--- config.mk ---
export PLATFORM = ihp-sg13g2
export DESIGN_NAME = serial_adder_128
export DESIGN_NICKNAME = d
export VERILOG_FILES = /design/src/rtl/serial_adder_128.sv
export SDC_FILE = /design/constraint.sdc
export NUM_CORES = 1
export LEC_CHECK = 0
export ABC_AREA = 1
export BUFFER_PORTS_ARGS = -buffer_cell sg13g2_buf_2
export CAP_MARGIN = 20
export CORE_ASPECT_RATIO = 0.8
export CORE_UTILIZATION = 35
export CTS_BUF_LIST = sg13g2_buf_16
export CTS_CLUSTER_SIZE = 8
export DETAILED_ROUTE_END_ITERATION = 10
export GPL_ROUTABILITY_DRIVEN = 0
export GPL_TIMING_DRIVEN = 0
export SETUP_SLACK_MARGIN = 0.02
export SYNTH_ARGS = -nofsm -noshare
export SYNTH_HDL_FRONTEND = slang
export SYNTH_SLANG_ARGS = --single-unit
--- constraint.sdc ---
create_clock -name Clk -period 11.6 [get_ports Clk]
set_input_delay 2.9 -clock Clk [delete_from_list [all_inputs] [get_ports Clk]]
set_output_delay 2.9 -clock Clk [all_outputs]
set_load 0.005 [all_outputs]
--- src/rtl/serial_adder_128.sv ---
// serial_adder_128: multi-cycle add/subtract unit. Each RUN cycle pushes DIGIT
// bits of both operands through a ripple chain of 1-bit full-adder cells. The
// carry is registered between cycles.
module serial_adder_128 #(
  parameter int WIDTH = 128,
  parameter int DIGIT = 4
) (
  input  logic             Clk,
  input  logic             Reset,
  input  logic             Start,
  input  logic             Sub,
  input  logic [WIDTH-1:0] A,
  input  logic [WIDTH-1:0] B,
  input  logic             Cin,
  output logic             Busy,
  output logic             Done,
  output logic [WIDTH-1:0] Result,
  output logic             Cout,
  output logic             Overflow,
  output logic             Zero
);
  localparam int N  = WIDTH / DIGIT;
  localparam int CW = (N > 1) ? $clog2(N) : 1;
  localparam int AW = WIDTH - DIGIT;  // digits already produced before the last one

  typedef enum logic [1:0] {IDLE, RUN, DONE} state_t;

  state_t           state_q, state_d;
  logic [WIDTH-1:0] a_q, a_d, b_q, b_d;
  logic [AW-1:0]    acc_q, acc_d;
  logic [WIDTH-1:0] result_q, result_d;
  logic             carry_q, carry_d;
  logic             cout_q, cout_d, ovf_q, ovf_d, zero_q, zero_d;
  logic [CW-1:0]    cnt_q, cnt_d;

  // Ripple chain across one digit; c[DIGIT-1] is the carry into the digit's top bit
  logic [DIGIT:0]   c;
  logic [DIGIT-1:0] sum;

  assign c[0] = carry_q;

  for (genvar i = 0; i < DIGIT; i++) begin : g_fa
    full_adder_1bit u_fa (
      .a   (a_q[i]),
      .b   (b_q[i]),
      .cin (c[i]),
      .s   (sum[i]),
      .cout(c[i+1])
    );
  end

  // Next-state, datapath sequencing and completion flags
  always_comb begin
    state_d  = state_q;
    a_d      = a_q;
    b_d      = b_q;
    acc_d    = acc_q;
    carry_d  = carry_q;
    cnt_d    = cnt_q;
    result_d = result_q;
    cout_d   = cout_q;
    ovf_d    = ovf_q;
    zero_d   = zero_q;
    case (state_q)
      IDLE, DONE: begin
        if (Start) begin
          a_d     = A;
          b_d     = Sub ? ~B : B;
          carry_d = Sub | Cin;    // subtract is A + ~B + 1
          acc_d   = '0;
          cnt_d   = '0;
          state_d = RUN;
        end else begin
          state_d = IDLE;
        end
      end
      RUN: begin
        a_d     = a_q >> DIGIT;
        b_d     = b_q >> DIGIT;
        acc_d   = {sum, acc_q[AW-1:DIGIT]};
        carry_d = c[DIGIT];
        cnt_d   = cnt_q + CW'(1);
        if (cnt_q == CW'(N - 1)) begin
          // Last digit holds the MSB, so its internal carries give the flags
          result_d = {sum, acc_q};
          cout_d   = c[DIGIT];
          ovf_d    = c[DIGIT-1] ^ c[DIGIT];
          zero_d   = ({sum, acc_q} == '0);
          state_d  = DONE;
        end
      end
      default: state_d = IDLE;
    endcase
  end

  // State and datapath registers, cleared asynchronously
  always_ff @(posedge Clk or posedge Reset) begin
    if (Reset) begin
      state_q  <= IDLE;
      a_q      <= '0;
      b_q      <= '0;
      acc_q    <= '0;
      carry_q  <= 1'b0;
      cnt_q    <= '0;
      result_q <= '0;
      cout_q   <= 1'b0;
      ovf_q    <= 1'b0;
      zero_q   <= 1'b0;
    end else begin
      state_q  <= state_d;
      a_q      <= a_d;
      b_q      <= b_d;
      acc_q    <= acc_d;
      carry_q  <= carry_d;
      cnt_q    <= cnt_d;
      result_q <= result_d;
      cout_q   <= cout_d;
      ovf_q    <= ovf_d;
      zero_q   <= zero_d;
    end
  end

  assign Busy     = (state_q == RUN);
  assign Done     = (state_q == DONE);
  assign Result   = result_q;
  assign Cout     = cout_q;
  assign Overflow = ovf_q;
  assign Zero     = zero_q;
endmodule

// One-bit full-adder cell used in the digit chain
module full_adder_1bit (
  input  logic a,
  input  logic b,
  input  logic cin,
  output logic s,
  output logic cout
);
  assign s    = a ^ b ^ cin;
  assign cout = (a & b) | (cin & (a ^ b));
endmodule
==> impl_metrics.ini, run 1 <==
[clock_network]
root_buffer = buf_16
cts.sink_count = 519
post_cts_resized = 0
cts.hold.buffers_added = 0
cts.clk_slew.worst_paths_ps = 20
cts_tree = built
post-cts-setup-buffers = 0
clock_buffer_depth = 3
worst_skew_pair.late_latency_ps = 340
h-tree-depth = 4
cts-buffers-inserted = 82

[detailed_routing]
firstDrtPassIters = 4
routed_via_density = 6.097
detailroute.via_count = 19710
detail_route.wl_per_cell_um = 32.68
detail_route.iter0.violations = 1069
drt-total-wl_um = 105700
wirelength_metal2_um = 57850
metal4_length_um = 1892
metal3_wirelength_um = 45910
remaining_drc_errors = 0
top_layer_used = Metal4
detail-route-antenna-nets = 0

[sta]
slew_violations = 0
timing.clock.skew_ps = 13.67
final_worst_path_setup_slack_ps = 6724
fin_crit_share = 0.4204
drv_fanout = 1
setup_tns_ps = 0
report.final.hold_viol_count = 0
period_needed_ps = 4876
maximum_clock_rate_ghz = 0.2051
timing_worst_slew_pin_value_ps = 400.1
rsz_0062_raised_after_global_routing = false
relSlewSlack = 0.8404
finalSetupViolCount = 0

[grt]
globalRouteOverflowTotal = 0
maximum_number_of_pins_on_one_net_before_global_route_repair = 17
groute.usage.overall = 0.09255
first_pass_grt_wire_length_um = 154900
grt_pass1_vias = 20820
antenna_found_initial = 0

[pwr]
power.combinational.fraction = 0.233
pwr_density_cell_nw_per_um2 = 141.2
vdd_drop_max_mv = 2.543
seq_power_share = 0.522
p_total_mw = 7.325
leakage_nw = 4510
internal_power_mw = 5.453
clock_power_share = 0.245
power_switching_mw = 1.867
netSwitchingFraction = 0.2549

[finish]
n_antenna_cell = 0
layout.cell_area.non_filler_um2 = 51880
final_layout_size_suffix_gt1_frac = 0.1899
fin_util = 0.4380
design.final.nets = 3480
syn2layout_area_growth_pct = 23.44

[floorplanning]
tap_cells = 0
fp.coreArea_um2 = 118500
floorplan.initialDensity = 0.3548
design.die.area_um2 = 145700
io-pin-count = 394
die_h_um = 345.0
die_w_um = 422.4
std_cell_rows = 81

[setup_path]
cp_slowest_cell = buf_1
timing.critical_path.cells = inv_2, nor2_2, buf_8, buf_1, buf_4, buf_1, buf_2, buf_1, buf_2
timing.critical_path.arrival_ps = 1980
critical_path.most_common_cell = buf_1
cp.required_ps = 8700
cp-start-kind = flop
timing_worst_setup_path_type = reg2out
critical_path.max_fanout = 8
critical_path.max_stage_delay_ps = 270
critical_path_sink_type = output pin

[logic_synthesis]
synth_seq_cells = 519
synthesis.area_per_instance_um2 = 16.93
syn_inst_count = 2483
synth.yosys.warnings = 1
syn-num-nets = 2744
synthesis.area_um2 = 42030
synth.yosys.seq_area_share = 0.6050
synthDistinctLibCells = 24

[flow_run]
drv_cap = 0

[place]
io_buffer_count = 392
pre_cts_slack_ps = 6367
dp_hpwl_um = 83590
dpl_cell_area_um2 = 47450

[run_status]
run_status = complete, but fails checks
violations_in_the_final_reports = fanout limit

[hold_path]
worst_hold_path_type = reg2reg
-- final timing paths --
kind | from | to | slack, ps | cells after the start
worst min register to register | Result[93]$_DFFE_PP0P_ | Result[93]$_DFFE_PP0P_ | 280 | 2
min in group asynchronous | Reset | b_q[70]$_DFFE_PP0P_ | 3320 | 5
worst max register to register | state_q[0]$_DFFE_PP0P_ | acc_q[117]$_DFFE_PP0P_ | 9260 | 14
worst min-delay path | Result[93]$_DFFE_PP0P_ | Result[93]$_DFFE_PP0P_ | 280 | 2
max in group asynchronous | Reset | Result[46]$_DFFE_PP0P_ | 7390 | 8
worst max-delay path | state_q[0]$_DFFE_PP0P_ | Busy | 6720 | 9
-- power by group through the flow --
stage | sequential, mW | combinational, mW | clock (mW)
6_report | 3.82 | 1.71 | 1.80
5_1_grt | 3.89 | 1.94 | 1.87
4_1_cts | 3.83 | 1.74 | 1.80
3_5_place_dp | 3.84 | 1.72 | 0
3_3_place_gp | 3.90 | 1.59 | 0
2_1_floorplan | 3.80 | 1.04 | 0
-- synth_stat cells --
cell | number | area share
nand2_1 | 557 | 0.096
dfrbpq_1 | 519 | 0.60
o21ai_1 | 501 | 0.11
inv_1 | 215 | 0.028
nand3_1 | 134 | 0.029
a21oi_1 | 133 | 0.029
a22oi_1 | 127 | 0.033
nor2_1 | 83 | 0.014
buf_1 | 70 | 0.012
buf_2 | 48 | 0.010
buf_4 | 32 | 0.011
buf_8 | 23 | 0.013
nand2_2 | 10 | 0.0026
xnor2_1 | 6 | 0.0021
inv_2 | 5 | 0.00086
mux2_1 | 5 | 0.0022
nor2_2 | 5 | 0.0013
nand2b_1 | 2 | 0.00043
nor2b_1 | 2 | 0.00043
xor2_1 | 2 | 0.00069
nand3b_1 | 1 | 0.00030
nor3_1 | 1 | 0.00022
nor3_2 | 1 | 0.00039
or2_1 | 1 | 0.00022
-- layout by cell type (no fill, tap or decap), types with 83 or more instances in the layout --
master    Yosys  final
a21oi_1     133    133
buf_1        70    330
nor2_1       83     83
nand2_1     557    557
a22oi_1     127    127
buf_16        0     97
nand3_1     134    134
inv_1       215    215
o21ai_1     501    501
buf_2        48    440
dfrbpq_1    519    519
-- flip-flops by register name, indices dropped and copies added (netlist names) --
| signal | count |
|---|---|
| Cout | 1 |
| b_q | 128 |
| Zero | 1 |
| cnt_q | 5 |
| Overflow | 1 |
| Result | 128 |
| carry_q | 1 |
| a_q | 128 |
| state_q | 2 |
| acc_q | 124 |
-- per-stage QoR --
stage               hold slack [ps]  std cells
floorplan                     267.3       2483
global placement              278.3       2875
finish                        283.0       3233
CTS                           276.7       3230
detailed placement            279.6       3132
global route                  296.5       3233
-- layer usage --
layer,track usage,vias up
Metal5,0,-
Metal4,0.0003752,0
Metal3,0.1486,297
Metal2,0.2287,9205
Metal1,-,10210
-- cells by family (layout without fill, tap and decap cells) --
logic type	Yosys count	in the layout	synth area share
and+or+nand+nor	797	797	0.1453
buffers and inverters	393	1143	0.07512
AOI/OAI and AO/OA	761	761	0.1696
muxes	5	5	0.002159
xor gates and xnor gates	8	8	0.002763
DFF	519	519	0.6050
-- critical path, delay by kind of cell (launching register included) --
family	cells	cell delay (ps)
buffers and inverters	8	1390
and+or+nand+nor	1	60
DFF	1	190
-- cell type report --
type                    count  area (um2)
plain buffers             173        1950
clock buffers              97        4400
clock inverters             1       5.443
fillers                  7120       66570
inverters                 220        1208
multi-input cells        1571       13450
flip-flops and latches    519       25430
repair buffers            652        5443
Power figures use the tool's default switching activity.
==> run 2, diff against run 1 <==
==> constraint.sdc (replaced) <==
create_clock -name Clk -period 4.3 [get_ports Clk]
set_input_delay 1.075 -clock Clk [delete_from_list [all_inputs] [get_ports Clk]]
set_output_delay 1.075 -clock Clk [all_outputs]
set_load 0.005 [all_outputs]
==> impl_metrics.ini, run 2 (synthesized netlist as in run 1, its figures left out) <==
[clock_network]
cts.clk_slew.worst_paths_ps = 20
cts-buffers-inserted = 82
cts_tree = built
cts.sink_count = 519
h-tree-depth = 4
cts.hold.buffers_added = 0
post-cts-setup-buffers = 0
clock_buffer_depth = 3
root_buffer = buf_16
worst_skew_pair.late_latency_ps = 350
post_cts_resized = 0

[detailed_routing]
detail_route.iter0.violations = 1126
routed_via_density = 6.106
remaining_drc_errors = 0
detailroute.via_count = 19730
detail_route.wl_per_cell_um = 32.66
detail-route-antenna-nets = 0
drt-total-wl_um = 105500
firstDrtPassIters = 4

[finish]
layout.cell_area.non_filler_um2 = 51880
layout.cells.most_common_list = nand2_1 (557), dfrbpq_1 (519), o21ai_1 (501)
final_layout_size_suffix_gt1_frac = 0.1900
n_antenna_cell = 0
final_common_cell = nand2_1
syn2layout_area_growth_pct = 23.43
design.final.nets = 3479
fin_util = 0.4380

[grt]
maximum_number_of_pins_on_one_net_before_global_route_repair = 17
antenna_found_initial = 0
grt_pass1_vias = 20810
groute.usage.overall = 0.09246
globalRouteOverflowTotal = 0
first_pass_grt_wire_length_um = 155100

[setup_path]
timing.reg2reg.setup_slack_ps = 1950
timing.critical_path.arrival_ps = 1950
critical_path.startpoint = state_q[0]$_DFFE_PP0P_
worstRegToRegCells = 14
cp-start-kind = flop
critical_path.max_fanout = 8
reg2reg_from = state_q[0]$_DFFE_PP0P_
critical_path_sink_type = output pin
timing_worst_setup_path_type = reg2out
r2r_end = acc_q[121]$_DFFE_PP0P_
cp.required_ps = 3220

[pwr]
internal_power_mw = 14.71
clock_power_share = 0.244
vdd_drop_max_mv = 18.81
power_switching_mw = 5.022
leakage_nw = 4526
netSwitchingFraction = 0.2544
seq_power_share = 0.523
pwr_density_cell_nw_per_um2 = 380.5
power.combinational.fraction = 0.233

[sta]
timing_worst_slew_pin_value_ps = 374.2
finalSetupViolCount = 0
hold_slack_ps = 283.0
relSlewSlack = 0.8507
report.final.hold_viol_count = 0
final_worst_path_setup_slack_ps = 1275
setup_tns_ps = 0
fin_crit_share = 0.7035
rsz_0062_raised_after_global_routing = false
drv_fanout = 1
slew_violations = 0
period_needed_ps = 3025
maximum_clock_rate_ghz = 0.3306
timing.clock.skew_ps = 31.60

[place]
pre_cts_slack_ps = 894.8
dpl_cell_area_um2 = 47460
io_buffer_count = 392
dp_hpwl_um = 83720

[floorplanning]
floorplan.initialDensity = 0.3548
tap_cells = 0
fp.coreArea_um2 = 118500
die_h_um = 345.0
std_cell_rows = 81
design.die.area_um2 = 145700
io-pin-count = 394
die_w_um = 422.4

[flow_run]
drv_cap = 0

[hold_path]
worst_hold_path_type = reg2reg
whs_path_depth = 2
hold_end = Result[51]$_DFFE_PP0P_
hold_path_origin = Result[51]$_DFFE_PP0P_

[run_status]
run_status = complete, but fails checks
violations_in_the_final_reports = fanout limit
run 2: cell count changes in the layout (fill, tap and decap cells not counted), sizes merged:
| cell | change |
|---|---|
| buf | -1 |
run 2: worst max path at each step:
stage                              to
6_report                         Busy
5_1_grt                          Busy
4_1_cts                          Busy
3_5_place_dp     b_q[124]$_DFFE_PP0P_
3_3_place_gp   Result[78]$_DFFE_PP0P_
2_1_floorplan        Cout$_DFFE_PP0P_
run 2: cell type report:
type	instances	area, um2
fill	7012	66580
sequential	519	25430
multi-input combinational	1571	13450
timing repair buffer	651	5436
clock buffer	97	4400
buffer	173	1950
inverter	220	1212
clock inverter	1	5.443
run 2: metal layers:
layer	track usage	part of all wire	routed length (um)
Metal2	0.2308	0.55	57800
Metal3	0.1466	0.43	45780
Metal4	0.0003175	0.018	1918
Metal5	0	0.00045	47
run 2: critical path: stages (launching register included):
cell and delay, ps:
dfrbpq_1 190, inv_2 40, nor2_2 60, buf_8 80, buf_1 230, buf_4 180
buf_1 270, buf_2 200, buf_1 210, buf_2 150
run 2: per-stage QoR:
stage          std cells  power, mW
4_1_cts             3231      19.87
3_3_place_gp        2875      14.71
3_5_place_dp        3133      15.02
2_1_floorplan       2483      13.01
6_report            3232      19.74
5_1_grt             3232      20.78
run 2: power by group through the flow:
stage / sequential (mW) / combinational (mW) / clock [mW]
after global routing: 10.5 / 5.24 / 5.05
after floorplan: 10.2 / 2.82 / 0
after global placement: 10.4 / 4.29 / 0
final: 10.3 / 4.60 / 4.81
after CTS: 10.3 / 4.68 / 4.86
after detailed placement: 10.4 / 4.65 / 0
==> run 3, diff against run 2 <==
--- a/config.mk
+++ b/config.mk
@@ -5,7 +5,7 @@
 export SDC_FILE = /design/constraint.sdc
 export NUM_CORES = 1
 export LEC_CHECK = 0
-export ABC_AREA = 1
+export ABC_AREA = 0
 export BUFFER_PORTS_ARGS = -buffer_cell sg13g2_buf_2
 export CAP_MARGIN = 20
 export CORE_ASPECT_RATIO = 0.8
==> constraint.sdc (replaced) <==
create_clock -name Clk -period 2.7 [get_ports Clk]
set_input_delay 0.675 -clock Clk [delete_from_list [all_inputs] [get_ports Clk]]
set_output_delay 0.675 -clock Clk [all_outputs]
set_load 0.005 [all_outputs]
==> impl_metrics.ini, run 3 <==
[clock_network]
post-cts-setup-buffers = 0
cts.sink_count = 519
clock_buffer_depth = 3
h-tree-depth = 4
cts.hold.buffers_added = 0
root_buffer = buf_16
post_cts_resized = 0
cts-buffers-inserted = 82
cts.clk_slew.worst_paths_ps = 30
worst_skew_pair.late_latency_ps = 330
cts_tree = built

[floorplanning]
fp.coreArea_um2 = 115100
die_h_um = 339.7
io-pin-count = 394
floorplan.initialDensity = 0.3529
design.die.area_um2 = 141300
std_cell_rows = 80
die_w_um = 415.9
tap_cells = 0

[setup_path]
cp.required_ps = 2890
timing.reg2reg.setup_slack_ps = 360
critical_path_sink_type = flop
setup.worst_path.end = acc_q[122]$_DFFE_PP0P_
r2r_end = acc_q[122]$_DFFE_PP0P_
critical_path.startpoint = state_q[1]$_DFFE_PP0P_
reg2reg_from = state_q[1]$_DFFE_PP0P_
worstRegToRegCells = 14
timing_worst_setup_path_type = reg2reg
timing.critical_path.arrival_ps = 2530
cp-start-kind = flop
critical_path.max_fanout = 8

[sta]
slew_violations = 0
rsz_0062_raised_after_global_routing = false
timing_worst_slew_pin_value_ps = 649.0
maximum_clock_rate_ghz = 0.4276
drv_fanout = 1
period_needed_ps = 2339
timing.clock.skew_ps = 6.771
report.final.hold_viol_count = 0
finalSetupViolCount = 0
relSlewSlack = 0.7412
fin_crit_share = 0.8662
hold_slack_ps = 289.5

[logic_synthesis]
synthesis.area_per_instance_um2 = 19.87
syn-num-nets = 2306
synth_seq_cells = 519
synth_most_common_cell = dfrbpq_1
synthDistinctLibCells = 28
synth-xor-area-share = 0.04861
syn_inst_count = 2045
largest_family_of_logic_cells_by_synthesized_area = compound AO/OA/AOI/OAI gates
synth_compound_area_frac = 0.1623
synth.area.mux_share = 0.05629
synth_common_cells = dfrbpq_1 (519), a22oi_1 (379), inv_1 (379), o21ai_1 (267), xor2_1 (130)
post-synth-top-area-fraction = 0.6261
synth.yosys.seq_area_share = 0.6261
post_synth_and_or_nand_nor_area_fraction = 0.01917
post-synth-top-area-cell = dfrbpq_1
synthesis.area_um2 = 40630
ys.flop_type = dfrbpq_1
yosys-top-cells-area = dfrbpq_1 (63%), a22oi_1 (10%), o21ai_1 (6.0%), mux2_1 (5.6%), inv_1 (5.1%)
synth.yosys.warnings = 1

[hold_path]
worst_hold_path_type = reg2reg

[finish]
ff_latch_area_um2 = 25430
n_antenna_cell = 0
design.final.nets = 3007
final_layout_size_suffix_gt1_frac = 0.2120
final_common_cell = dfrbpq_1
area_of_the_multi_input_gates_um2 = 11640
layout.cells.most_common_list = dfrbpq_1 (519), buf_2 (457), a22oi_1 (379), inv_1 (379), buf_1 (290)
syn2layout_area_growth_pct = 23.65
final.fill_count = 6659

[detailed_routing]
detailroute.via_count = 17690
detail_route.wl_per_cell_um = 36.00
routed_via_density = 6.411
drt-total-wl_um = 99360
firstDrtPassIters = 5
detail-route-antenna-nets = 0
remaining_drc_errors = 0
detail_route.iter0.violations = 998

[place]
io_buffer_count = 392
dp_hpwl_um = 79000

[run_status]
run_status = complete, but fails checks
violations_in_the_final_reports = fanout limit

[grt]
antenna_found_initial = 1
first_pass_grt_wire_length_um = 145100
grt_pass1_vias = 18690
groute.usage.overall = 0.08919
globalRouteOverflowTotal = 0
maximum_number_of_pins_on_one_net_before_global_route_repair = 17

[pwr]
seq_power_share = 0.556
vdd_drop_max_mv = 16.85
power_switching_mw = 6.510
power.combinational.fraction = 0.172
netSwitchingFraction = 0.2320
leakage_nw = 4424
pwr_density_cell_nw_per_um2 = 558.5
p_total_mw = 28.06
internal_power_mw = 21.54
clock_power_share = 0.273

[flow_run]
drv_cap = 0
run 3: cell types whose count changed after synthesis, sizes merged, moves of 128 or more:
cell	before	now
xor2	2	130
a21oi	133	2
inv	220	380
a22oi	127	379
nand3	134	6
nand2	567	16
o21ai	501	267
run 3: metrics by stage:
| stage | setup TNS, ps | cell area, um2 | cells | setup WS (ps) | util |
|---|---|---|---|---|---|
| after floorplan | 0 | 40640 | 2045 | 676.9 | - |
| after global placement | -18710 | 44200 | 2437 | -182.7 | 0.3840 |
| after detailed placement | 0 | 45830 | 2662 | 0.7765 | 0.3981 |
| after CTS | 0 | 50230 | 2760 | 253.5 | 0.4364 |
| after global routing | 0 | 50230 | 2760 | 150.5 | 0.4364 |
| final | 0 | 50230 | 2760 | 361.2 | 0.4364 |
run 3: routing by layer:
| layer | routed length [um] | global-route usage | part of all wire | vias to the layer above |
|---|---|---|---|---|
| Metal1 | - | - | - | 8883 |
| Metal2 | 55700 | 0.2275 | 0.56 | 8424 |
| Metal3 | 41010 | 0.1351 | 0.41 | 381 |
| Metal4 | 2627 | 0.002309 | 0.026 | 6 |
| Metal5 | 30 | 0 | 0.00030 | - |
run 3: power groups by stage:
stage	clock [mW]	sequential (mW)	combinational, mW
3_5_place_dp	0	15.7	4.83
2_1_floorplan	0	15.1	3.13
6_report	7.65	15.6	4.82
5_1_grt	7.99	15.8	5.43
4_1_cts	7.70	15.6	4.86
3_3_place_gp	0	15.7	4.42
run 3: kinds of logic after synthesis:
family	after synthesis
compound gates	651
buf+inv	535
flops	519
xor+xnor	136
mux	126
simple gates	78
run 3: final cells by class:
class,instances,share of cell area
plain buffers,155,0.02962
clock buffers,97,0.08759
clock inverters,1,0.0001084
inverters,380,0.04146
multi-input cells,991,0.2318
flip-flops and latches,519,0.5061
repair buffers,617,0.1033
run 3: worst min-delay path by stage:
stage | from | to | slack [ps] | depth (start not counted)
global route | Overflow$_DFFE_PP0P_ | Overflow$_DFFE_PP0P_ | 300 | 2
CTS | Result[125]$_DFFE_PP0P_ | Result[125]$_DFFE_PP0P_ | 290 | 2
floorplan | cnt_q[3]$_DFFE_PP0P_ | cnt_q[3]$_DFFE_PP0P_ | 270 | 1
finish | Result[125]$_DFFE_PP0P_ | Result[125]$_DFFE_PP0P_ | 290 | 2
detailed placement | Result[125]$_DFFE_PP0P_ | Result[125]$_DFFE_PP0P_ | 280 | 2
global placement | Result[125]$_DFFE_PP0P_ | Result[125]$_DFFE_PP0P_ | 280 | 2
run 3: worst max-delay path: stages, from the launching register on:
cell and delay [ps]:
dfrbpq_1 170, nand2b_2 90, buf_8 70, buf_1 170, inv_2 60, buf_8 90
nor2_1 70, buf_4 130, buf_1 300, buf_8 170, buf_1 310, buf_2 200
buf_1 220, nand2_1 100, o21ai_1 50
